[config.mk]
export PLATFORM = ihp-sg13g2
export DESIGN_NAME = yfilter_mc
export DESIGN_NICKNAME = d
export VERILOG_FILES = /design/src/rtl/yfilter_mc.sv
export SDC_FILE = /design/constraint.sdc
export NUM_CORES = 1
export LEC_CHECK = 0
export BUFFER_PORTS_ARGS = -buffer_cell sg13g2_buf_2
export CAP_MARGIN = 5
export CORE_MARGIN = 20
export CORE_UTILIZATION = 40
export DETAILED_ROUTE_END_ITERATION = 10
export SLEW_MARGIN = 20
export SYNTH_ARGS = -nofsm -noshare
export SYNTH_HDL_FRONTEND = slang
export SYNTH_SLANG_ARGS = --single-unit
[constraint.sdc]
create_clock -name clk -period 4 [get_ports clk]
set_input_delay 0.2 -clock clk [delete_from_list [all_inputs] [get_ports clk]]
set_output_delay 0.2 -clock clk [all_outputs]
set_load 0.02 [all_outputs]
[src/rtl/yfilter_mc.sv]
// rtl/yfilter_mc.sv - multi-channel vertical binomial low-pass filter, 3-stage valid/ready pipeline
module yfilter_mc #(
  parameter int PB   = 8,
  parameter int NCH  = 3,
  parameter int TAPS = 3,
  parameter int NORM = 0,
  localparam int S   = (TAPS == 5) ? 4 : 2,
  localparam int OW  = (NORM != 0) ? PB : PB + S
) (
  input  logic                     clk,
  input  logic                     rst,
  input  logic                     i_valid,
  output logic                     o_ready,
  input  logic [NCH*TAPS*PB-1:0]   i_pixelset,
  input  logic [1:0]               i_top_dist,
  input  logic [1:0]               i_bot_dist,
  input  logic                     i_border,
  input  logic                     i_col1,
  input  logic                     i_colN,
  input  logic                     i_rowM,
  output logic                     o_valid,
  input  logic                     i_ready,
  output logic [NCH*OW-1:0]        o_pixel,
  output logic                     o_col1,
  output logic                     o_colN,
  output logic                     o_rowM
);

  localparam int C  = TAPS / 2;
  localparam int SW = PB + S;

  if (!(TAPS == 3 || TAPS == 5)) begin : g_bad_taps
    $error("yfilter_mc: TAPS must be 3 or 5");
  end
  if (NCH < 1 || NCH > 4) begin : g_bad_nch
    $error("yfilter_mc: NCH must be 1..4");
  end

  logic en;
  assign en      = i_ready | ~o_valid;
  assign o_ready = en;

  // S1: raw capture of the beat and its edge information
  logic                   v1;
  logic [NCH*TAPS*PB-1:0] px1;
  logic [1:0]             top1, bot1;
  logic                   brd1;
  logic [2:0]             fl1;

  always_ff @(posedge clk) begin
    if (rst) begin
      v1   <= 1'b0;
      px1  <= '0;
      top1 <= '0;
      bot1 <= '0;
      brd1 <= 1'b0;
      fl1  <= '0;
    end else if (en) begin
      v1   <= i_valid;
      px1  <= i_pixelset;
      top1 <= i_top_dist;
      bot1 <= i_bot_dist;
      brd1 <= i_border;
      fl1  <= {i_col1, i_colN, i_rowM};
    end
  end

  // Each tap decides independently, so short images mask on both sides at once
  logic [PB-1:0] tap1 [NCH][TAPS];

  always_comb begin
    for (int c = 0; c < NCH; c++) begin
      for (int k = 0; k < TAPS; k++) begin
        tap1[c][k] = px1[(c*TAPS+k)*PB +: PB];
        if (k + int'(top1) < C)
          tap1[c][k] = brd1 ? px1[(c*TAPS+C-int'(top1))*PB +: PB] : '0;
        else if (k > C + int'(bot1))
          tap1[c][k] = brd1 ? px1[(c*TAPS+C+int'(bot1))*PB +: PB] : '0;
      end
    end
  end

  logic [SW-1:0] upc [NCH];
  logic [SW-1:0] loc [NCH];

  if (TAPS == 3) begin : g_w3
    always_comb begin
      for (int c = 0; c < NCH; c++) begin
        upc[c] = SW'(tap1[c][0]);
        loc[c] = (SW'(tap1[c][1]) << 1) + SW'(tap1[c][2]);
      end
    end
  end else begin : g_w5
    always_comb begin
      for (int c = 0; c < NCH; c++) begin
        upc[c] = SW'(tap1[c][0]) + (SW'(tap1[c][1]) << 2);
        loc[c] = (SW'(tap1[c][2]) << 2) + (SW'(tap1[c][2]) << 1)
               + (SW'(tap1[c][3]) << 2) + SW'(tap1[c][4]);
      end
    end
  end

  // S2: partial sums
  logic          v2;
  logic [2:0]    fl2;
  logic [SW-1:0] up2 [NCH];
  logic [SW-1:0] lo2 [NCH];

  always_ff @(posedge clk) begin
    if (rst) begin
      v2  <= 1'b0;
      fl2 <= '0;
      for (int c = 0; c < NCH; c++) begin
        up2[c] <= '0;
        lo2[c] <= '0;
      end
    end else if (en) begin
      v2  <= v1;
      fl2 <= fl1;
      for (int c = 0; c < NCH; c++) begin
        up2[c] <= upc[c];
        lo2[c] <= loc[c];
      end
    end
  end

  logic [NCH*OW-1:0] pixc;

  // Full-weight maximum plus the rounding constant still fits in SW bits
  if (NORM != 0) begin : g_norm
    always_comb begin
      logic [SW-1:0] rnd;
      pixc = '0;
      rnd  = '0;
      for (int c = 0; c < NCH; c++) begin
        rnd = up2[c] + lo2[c] + SW'(1 << (S-1));
        pixc[c*OW +: OW] = rnd[SW-1:S];
      end
    end
  end else begin : g_raw
    always_comb begin
      pixc = '0;
      for (int c = 0; c < NCH; c++)
        pixc[c*OW +: OW] = up2[c] + lo2[c];
    end
  end

  // S3: output register
  always_ff @(posedge clk) begin
    if (rst) begin
      o_valid <= 1'b0;
      o_pixel <= '0;
      o_col1  <= 1'b0;
      o_colN  <= 1'b0;
      o_rowM  <= 1'b0;
    end else if (en) begin
      o_valid <= v2;
      o_pixel <= pixc;
      {o_col1, o_colN, o_rowM} <= fl2;
    end
  end

endmodule

==> metrics.yaml, run 1 <==
outcome:
  status: "finished, violations left"
  violations: "max-fanout violations"
placement:
  placed_cell_area_um2: 20160
  portBuffers: 118
  routabilityCongestion: 0.5300
  dpl.cell_count: 1537
  place_hpwl_um: 27990
pwr:
  total_leakage_power_nw: 1458
  power_density_nw_per_um2: 206.0
  vdd_ir_drop_max_v: 0.002752
logic_synthesis:
  syn-cell-area_um2: 18040
  yosysUniqueCellTypes: 35
  synth_comb_area_leader: "simple AND/OR/NAND/NOR gates"
  syn_area_per_cell_um2: 14.41
  netlist_instances: 1252
  ys_ff_latch: 173
  synth-xor-area-share_pct: 6.761
  ys_seq_area_share_pct: 46.99
  yosys_warnings: 1
  post_synth_mux_area_share_pct: 0.1006
  synth-compound-area-share_pct: 14.59
  synthSimpleGateAreaFrac_pct: 25.44
timing:
  hold_viol_final: 0
  fin_setup_tns_ns: 0
  fanout_violations: 1
  max_freq_mhz: 440.4
  period_needed_ns: 2.270
  rsz0062_at_grt: "false"
  final_max_slew_viol_count: 0
  tightest_slew_ns: 0.4981
  setup_viol: 0
  maxSlewHeadroom_pct: 80.14
  post-route-period-util_pct: 56.76
  fin_skew_ns: 0.005822
die:
  core_area_um2: 44110
  tap_cells: 0
  die-width_um: 252.3
  rows: 55
  start_util_pct: 40.89
  die_h_um: 252.3
  ios: 119
  dieArea_um2: 63680
clock_tree:
  clk_pin_slew_ns: 0.03
  clock_latency_ns: 0.37
  clock-sinks: 173
  htree_levels: 5
  cts_setup_buffers: 0
  max-clock-path-buffers: 3
  cts_inserted_buffers: 49
  tritoncts: "done"
  cts-root-buf: "buf_8"
drt:
  drtIter0Drc: 388
  routed.top_layer: "Metal5"
  drc: 0
  vias: 8980
  drt-pass1-iter-count: 5
  metal2Wirelength_um: 17360
  detail_route.wl_per_cell_um: 21.77
  wl_metal3_um: 18250
  ant_nets: 0
  wirelength_um: 36150
  viasPerCell: 5.406
  wl_metal4_um: 522
grt:
  antenna_found_initial: 0
  grtUsageTotal_pct: 7.514
  grt_overflow: 0
  grt_pass1_wl_um: 57530
  grt_pass1_vias: 9526
  grt_max_degree: 17
critical_path:
  crit_top_cell: "buf_1"
  worstPathCellList: "or2_1 > buf_1 > buf_1 > buf_1 > o21ai_1 > buf_1 > nor3_1 > nor3_1 > nand3_1 > nor3_1 > o21ai_1 > or4_1 > o21ai_1"
  startpoint_type: "flip-flop"
  critPathMaxFanout: 8
  cpMaxStageDelayCell: "o21ai_1"
  crit_type: "reg2reg"
  end_kind: "flip-flop"
  slowest_delay_ns: 0.35
  required_ns: 4.24
  arrival_ns: 2.51
final_layout:
  final_util_pct: 51.57
  syn_to_final_growth_pct: 26.12
  num-nets-final: 1734
  drive_gt1_share_pct: 10.42
  final_cells: 1661
  design_area_um2: 22750
  antennaDiodeCount: 0
worst_hold_path:
  hp-class: "in2reg"
job:
  cap_violations: 0
[worst max-delay path: cells and delay by family (launching register included)]
family	cells	cell delay, ns
AOI/OAI and AO/OA	3	0.50
buffers and inverters	4	0.69
DFF	1	0.17
and+or+nand+nor	6	0.78
[worst paths after layout]
kind	startpoint	end	slack [ns]	cells past startpoint
worst min register to register	o_pixel[8]$_SDFFE_PP0P_	o_pixel[8]$_SDFFE_PP0P_	0.29	2
worst max-delay path	bot1[0]$_SDFFE_PP0P_	lo2[0][19]$_SDFFCE_PN0P_	1.73	13
worst min-delay path	i_pixelset[54]	px1[54]$_SDFFE_PP0P_	0.02	3
worst max register to register	bot1[0]$_SDFFE_PP0P_	lo2[0][19]$_SDFFCE_PN0P_	1.73	13
[routing by layer]
layer | global-route usage (%) | up-vias
Metal5 | 0 | -
Metal4 | 0 | 2
Metal3 | 13.73 | 123
Metal2 | 16.54 | 3940
Metal1 | - | 4915
[synth_stat cells, drive strengths merged]
cell	n	area, um2
nor2b	3	27.22
or4	3	43.55
a21o	11	141.5
xor2	25	362.9
nand2	307	2232
buf	117	1009
tiehi	1	7.258
nand3	26	235.9
nor2	125	910.8
nand4	6	65.32
nor4	11	141.5
mux2	1	18.14
or3	1	12.70
nor3	66	598.8
and4	2	29.03
and3	3	38.10
nand2b	3	27.22
a221oi	8	116.1
a22oi	5	54.24
dfrbpq	173	8475
o21ai	111	1007
inv	16	87.09
a21oi	144	1312
or2	16	145.2
xnor2	59	856.4
and2	9	81.65
[sequential cells by signal, indices dropped and copies added, names as in the netlist]
| register | flops |
|---|---|
| bot1 | 2 |
| brd1 | 1 |
| fl1 | 3 |
| fl2 | 3 |
| lo2 | 30 |
| o_col1 | 1 |
| o_colN | 1 |
| o_pixel | 30 |
| o_rowM | 1 |
| o_valid | 1 |
| px1 | 72 |
| top1 | 2 |
| up2 | 24 |
| v1 | 1 |
| v2 | 1 |
[where the power goes]
| group | total (W) | switching (W) | internal (W) |
|---|---|---|---|
| clock network | 0.00176 | 0.000564 | 0.00120 |
| logic | 0.000397 | 0.000219 | 0.000178 |
| registers | 0.00253 | 0.0000639 | 0.00246 |
[layout make-up]
| cell class | instances | area [um2] |
|---|---|---|
| Multi-Input combinational cell | 945 | 8457 |
| Clock inverter | 13 | 70.76 |
| Sequential cell | 173 | 8475 |
| Inverter | 16 | 87.09 |
| Clock buffer | 49 | 1504 |
| Timing Repair Buffer | 292 | 2896 |
| Tie cell | 173 | 1256 |
| Fill cell | 2571 | 21360 |
[cell families after synthesis]
family,after synthesis
and+or+nand+nor,581
DFF,173
xor gates and xnor gates,84
buffers and inverters,133
AOI/OAI and AO/OA,279
muxes,1
other,1
[timing repair]
action / CTS / global route
hold buffers: 57 / 5
endpoints found under the hold margin: 57 / 5
resized for setup: 0 / 0
endpoints found under the setup margin: 0 / 0
[cell usage in the layout, fill, tap and decap left out, types with 5 or more instances in the layout]
cell,netlist,layout
a21o_1,10,10
a21oi_1,143,143
a221oi_1,8,8
a22oi_1,5,5
and2_1,9,9
buf_1,90,112
buf_16,1,16
buf_2,19,118
buf_8,4,33
dfrbpq_1,173,173
dlygate4sd3_1,0,62
inv_1,16,29
nand2_1,306,306
nand3_1,26,26
nand4_1,6,6
nor2_1,124,124
nor3_1,66,66
nor4_1,9,9
o21ai_1,111,111
or2_1,16,16
tiehi,1,173
xnor2_1,59,59
xor2_1,25,25
[metrics by stage]
stage	setup WS [ns]	hold slack [ns]	total power (W)
floorplan	2.387	0.2701	0.002793
global placement	1.851	0.2743	0.002896
detailed placement	1.780	0.2793	0.002905
CTS	1.775	0.0004819	0.004709
global route	1.540	0.004621	0.004851
finish	1.730	0.01790	0.004686
No activity file was read; power rests on OpenSTA's default activity.
==> run 2, diff against run 1 <==
==> constraint.sdc (replaced) <==
create_clock -name clk -period 1.85 [get_ports clk]
set_input_delay 0.0925 -clock clk [delete_from_list [all_inputs] [get_ports clk]]
set_output_delay 0.0925 -clock clk [all_outputs]
set_load 0.02 [all_outputs]
==> run 2 against run 1 <==
Effect of this change:
- the flow still finishes with violations (max-fanout violations)
- count of clock-buffer cells in the layout did not move
- via count rose by 2.7%
- clock power rose by 120%
==> metrics.yaml, run 2 (synthesis results as in run 1) <==
outcome:
  status: "finished, violations left"
  violations: "max-fanout violations"
clock_tree:
  tritoncts: "done"
  clk_pin_slew_ns: 0.03
  cts-root-buf: "buf_8"
  htree_levels: 5
  clock-sinks: 173
  cts_inserted_buffers: 49
  max-clock-path-buffers: 3
  clock_latency_ns: 0.37
critical_path:
  end_kind: "flip-flop"
  critPathMaxFanout: 7
  required_ns: 2.08
  arrival_ns: 1.97
  cpMaxStageDelayCell: "o21ai_1"
  slowest_delay_ns: 0.25
  crit_type: "reg2reg"
  startpoint_type: "flip-flop"
  worstPathCellList: "buf_2 > buf_1 > nand2_1 > o21ai_1 > and2_1 > a21oi_1 > a22oi_1 > nor2_2 > nor2_1 > nor3_1 > nor4_1"
pwr:
  combPwrFrac_pct: 8.9
  vdd_ir_drop_max_v: 0.008525
  power_density_nw_per_um2: 437.6
  p_seq_share_pct: 53.7
  p_clk_share_pct: 37.4
  total_leakage_power_nw: 1446
  swShare_pct: 18.17
  p_switching_w: 0.001851
  p_int_w: 0.008333
timing:
  rsz0062_at_grt: "false"
  post-route-period-util_pct: 93.75
  fin_setup_tns_ns: 0
  hold_viol_final: 0
  maxSlewHeadroom_pct: 89.67
  max_freq_mhz: 576.6
  setup_viol: 0
  fanout_violations: 1
  tightest_slew_ns: 0.2589
  fin_skew_ns: 0.004888
  period_needed_ns: 1.734
  final_max_slew_viol_count: 0
final_layout:
  num-nets-final: 1775
  antennaDiodeCount: 0
  final_cell_mix: "nand2_1 (306), dfrbpq_1 (173), tiehi (173)"
  largest_register: "px1"
  drive_gt1_share_pct: 11.28
  n_fill_cell: 2464
  top_regs: "px1 x72, lo2 x30, o_pixel x30"
  syn_to_final_growth_pct: 29.04
  layout_commonest_cell: "nand2_1"
  design_area_um2: 23270
  largest_reg_flops: 72
grt:
  grt_pass1_wl_um: 59370
  grtUsageTotal_pct: 7.722
  grt_max_degree: 17
  grt_pass1_vias: 9807
  grt_overflow: 0
  antenna_found_initial: 0
drt:
  ant_nets: 0
  wl_metal3_um: 18550
  wirelength_um: 37420
  viasPerCell: 5.419
  detail_route.wl_per_cell_um: 21.99
  vias: 9223
  metal2Wirelength_um: 18360
  wl_metal4_um: 506
  drt-pass1-iter-count: 4
  drc: 0
  drtIter0Drc: 359
die:
  tap_cells: 0
  dieArea_um2: 63680
  core_area_um2: 44110
  die-width_um: 252.3
  start_util_pct: 40.89
  rows: 55
  ios: 119
  die_h_um: 252.3
placement:
  placed_cell_area_um2: 20300
  routabilityCongestion: 0.5272
  portBuffers: 118
  place_hpwl_um: 28570
job:
  cap_violations: 0
worst_hold_path:
  hp-class: "in2reg"
run 2: cell count changes in the layout (fill, tap and decap cells not counted):
cell,previous run,this run
a21o_1,10,9
a21o_2,1,2
buf_1,112,115
buf_2,118,135
buf_8,33,34
dlygate4sd3_1,62,82
run 2: what timing repair did:
| action | in CTS | in global routing |
|---|---|---|
| endpoints found under the setup margin | 0 | 5 |
| resized for setup | 0 | 3 |
| setup buffers | 0 | 7 |
| hold buffers | 82 | 0 |
| hold endpoints to repair | 84 | 0 |
run 2: worst max-delay path: cells and delay by family (launching register included):
kind                   cells  cell delay (ns)
AOI/OAI and AO/OA          3             0.46
and+or+nand+nor            6             0.67
DFF                        1             0.19
buffers and inverters      2             0.28
run 2: cell type report:
class / count / area [um2] / area share [%]
flip-flops and latches: 173 / 8475 / 36.42
multi-input cells: 945 / 8459 / 36.35
repair buffers: 333 / 3422 / 14.70
clock buffers: 49 / 1504 / 6.463
tie cells: 173 / 1256 / 5.395
inverters: 16 / 87.09 / 0.3742
clock inverters: 13 / 70.76 / 0.3040
run 2: stage by stage:
step	utilization, %	instances	total power [W]	setup slack, ns	hold slack, ns
6_report	52.76	1702	0.01019	0.1157	0.1255
5_1_grt	52.76	1702	0.01053	0.006761	0.1261
4_1_cts	52.62	1695	0.01023	0.1309	0.1068
3_5_place_dp	46.01	1551	0.006294	0.1359	0.2708
3_3_place_gp	46.01	1551	0.006272	0.1907	0.2681
2_1_floorplan	-	1424	0.006039	0.2374	0.2029
run 2: layer usage:
| metal | share of wire [%] | global-route usage, % | up-vias |
|---|---|---|---|
| Metal1 | - | - | 4993 |
| Metal2 | 49 | 17.37 | 4130 |
| Metal3 | 50 | 13.83 | 100 |
| Metal4 | 1.4 | 0 | 0 |
| Metal5 | 0 | 0 | - |
run 2: final timing paths:
path / cells after the start / to / slack [ns] / start
worst max register to register: 11 / lo2[0][29]$_SDFFCE_PN0P_ / 0.12 / brd1$_SDFFE_PP0P_
worst min register to register: 2 / o_pixel[8]$_SDFFE_PP0P_ / 0.28 / o_pixel[8]$_SDFFE_PP0P_
worst min-delay path: 5 / o_pixel[4]$_SDFFE_PP0P_ / 0.13 / i_ready
worst max-delay path: 11 / lo2[0][29]$_SDFFCE_PN0P_ / 0.12 / brd1$_SDFFE_PP0P_
run 2: power by group through the flow:
stage	registers, W	clock network, W	logic [W]
after floorplan	0.00546	0	0.000575
after global placement	0.00550	0	0.000769
after detailed placement	0.00551	0	0.000783
after CTS	0.00547	0.00387	0.000893
after global routing	0.00549	0.00403	0.00101
final	0.00547	0.00381	0.000905
==> run 3, diff against run 2 <==
--- a/config.mk
+++ b/config.mk
@@ -8,8 +8,10 @@
 export BUFFER_PORTS_ARGS = -buffer_cell sg13g2_buf_2
 export CAP_MARGIN = 5
 export CORE_MARGIN = 20
-export CORE_UTILIZATION = 40
+export CORE_UTILIZATION = 54
 export DETAILED_ROUTE_END_ITERATION = 10
+export PLACE_DENSITY = 0.79
+export RECOVER_POWER = 100
 export SLEW_MARGIN = 20
 export SYNTH_ARGS = -nofsm -noshare
 export SYNTH_HDL_FRONTEND = slang
==> run 3 against run 2 <==
Effect of this change:
- the run still ends with max-fanout violations unresolved
- total power about the same
- global-route usage increased by 2.5 points
- first-iteration DRC count increased by 35%
- largest power group unchanged
==> metrics.yaml, run 3 (synthesis results as in run 1) <==
final_layout:
  num-nets-final: 1776
  final_cells: 1703
  largest_register: "px1"
  layout_commonest_cell: "nand2_1"
  top_regs: "px1 x72, lo2 x30, o_pixel x30"
  syn_to_final_growth_pct: 28.56
  final_cell_mix: "nand2_1 (306), dfrbpq_1 (173), tiehi (173)"
  drive_gt1_share_pct: 8.925
  antennaDiodeCount: 0
  largest_reg_flops: 72
grt:
  grt_overflow: 0
  grtUsageTotal_pct: 10.24
  grt_pass1_wl_um: 60260
  antenna_found_initial: 0
  grt_pass1_vias: 9777
  grt_max_degree: 17
timing:
  rsz0062_at_grt: "true"
  fanout_violations: 1
  post-route-period-util_pct: 96.04
  hold_viol_final: 0
  fin_hold_ws_ns: 0.02972
  tightest_slew_ns: 0.2763
  period_needed_ns: 1.777
  maxSlewHeadroom_pct: 88.98
  fin_setup_tns_ns: 0
  timing.final.ws_setup_ns: 0.07327
  fin_skew_ns: 0.005395
  final_max_slew_viol_count: 0
  max_freq_mhz: 562.8
  setup_viol: 0
job:
  cap_violations: 0
placement:
  place_hpwl_um: 27530
  dpl.cell_count: 1557
  portBuffers: 118
  place_ws_ns: 0.1166
  routabilityCongestion: 0.5555
clock_tree:
  clock_latency_ns: 0.37
  cts_inserted_buffers: 49
  cts-root-buf: "buf_8"
  clock-sinks: 173
  clk_pin_slew_ns: 0.03
  htree_levels: 5
  max-clock-path-buffers: 3
  tritoncts: "done"
critical_path:
  slowest_delay_ns: 0.19
  startpoint_type: "flip-flop"
  reg2regPathDepth: 11
  arrival_ns: 2.02
  crit_type: "reg2reg"
  end_kind: "flip-flop"
  r2r_end: "lo2[0][9]$_SDFFCE_PN0P_"
  worstPathCellList: "or2_1 > buf_2 > o21ai_1 > buf_2 > nor4_1 > nor3_1 > nand3_1 > nor3_1 > o21ai_1 > or4_1 > o21ai_1"
  critPathMaxFanout: 8
  crit_top_cell: "o21ai_1"
  cpMaxStageDelayCell: "dfrbpq_1"
  required_ns: 2.09
  r2r_setup_slack_ns: 0.07
  r2r-start: "bot1[1]$_SDFFE_PP0P_"
outcome:
  violations: "max-fanout violations"
  status: "finished, violations left"
drt:
  wirelength_um: 37860
  drtIter0Drc: 486
  viasPerCell: 5.575
  ant_nets: 0
  vias: 9495
  drc: 0
  detail_route.wl_per_cell_um: 22.23
  drt-pass1-iter-count: 4
pwr:
  total_power_w: 0.01018
  power_density_nw_per_um2: 439.0
  total_leakage_power_nw: 728.3
  vdd_ir_drop_max_v: 0.01093
worst_hold_path:
  hold_end: "lo2[0][11]$_SDFFCE_PN0P_"
  whs_path_depth: 3
  min-delay-start: "rst"
  hp-class: "in2reg"
die:
  die_h_um: 222.8
  rows: 47
  ios: 119
  dieArea_um2: 49620
  start_util_pct: 55.66
  core_area_um2: 32410
  die-width_um: 222.8
  tap_cells: 0
## run 3: changes by cell type in the layout (fill, tap and decap cells not counted), sizes merged
cell / before / now
buf: 300 / 302
dlygate4sd3: 82 / 81
## run 3: area by class of cell
cell class,instances,area [um2]
multi-input combinational,945,8461
inverter,16,87.09
fill,1507,9219
timing repair buffer,334,3333
clock inverter,13,70.76
clock buffer,49,1504
tie,173,1256
sequential,173,8475
## run 3: how the worst max path moves through the flow
stage | start | slack [ns] | depth (start not counted) | end
after floorplan | bot1[0]$_SDFFE_PP0P_ | 0.24 | 12 | lo2[0][28]$_SDFFCE_PN0P_
after global placement | brd1$_SDFFE_PP0P_ | 0.19 | 11 | lo2[0][19]$_SDFFCE_PN0P_
after CTS | o_valid$_SDFFE_PP0P_ | 0.05 | 5 | o_ready
after global routing | bot1[1]$_SDFFE_PP0P_ | -0.04 | 11 | lo2[0][9]$_SDFFCE_PN0P_
final | bot1[1]$_SDFFE_PP0P_ | 0.07 | 11 | lo2[0][9]$_SDFFCE_PN0P_
after detailed placement | brd1$_SDFFE_PP0P_ | 0.12 | 11 | lo2[0][19]$_SDFFCE_PN0P_
## run 3: worst max-delay path, delay by kind of cell, from the launching register on
kind,cells,cell delay (ns)
compound gates,3,0.34
buf+inv,2,0.29
flops,1,0.19
simple gates,6,0.84
## run 3: layer usage
metal | GRT usage, % | wire length [um] | vias up
Metal1 | - | - | 4996
Metal2 | 24.93 | 18930 | 4263
Metal3 | 16.79 | 17570 | 236
Metal4 | 0.08048 | 1360 | 0
Metal5 | 0 | 0 | -
## run 3: per-stage QoR
| step | area, um2 | util [%] |
|---|---|---|
| 2_1_floorplan | 19280 | - |
| 3_3_place_gp | 20320 | 62.69 |
| 3_5_place_dp | 20320 | 62.69 |
| 4_1_cts | 23210 | 71.63 |
| 5_1_grt | 23190 | 71.55 |
| 6_report | 23190 | 71.55 |
## run 3: report_power, final
group	internal, W	total [W]	switching (W)
registers	0.00533	0.00547	0.000138
clock network	0.00258	0.00381	0.00122
logic	0.000406	0.000902	0.000496
total	0.00832	0.0102	0.00186
## run 3: what timing repair did
| action | CTS | global route |
|---|---|---|
| setup buffers | 0 | 3 |
| resized for setup | 0 | 8 |
| endpoints found under the setup margin | 0 | 12 |
| hold buffers | 81 | 0 |
| endpoints found under the hold margin | 81 | 0 |
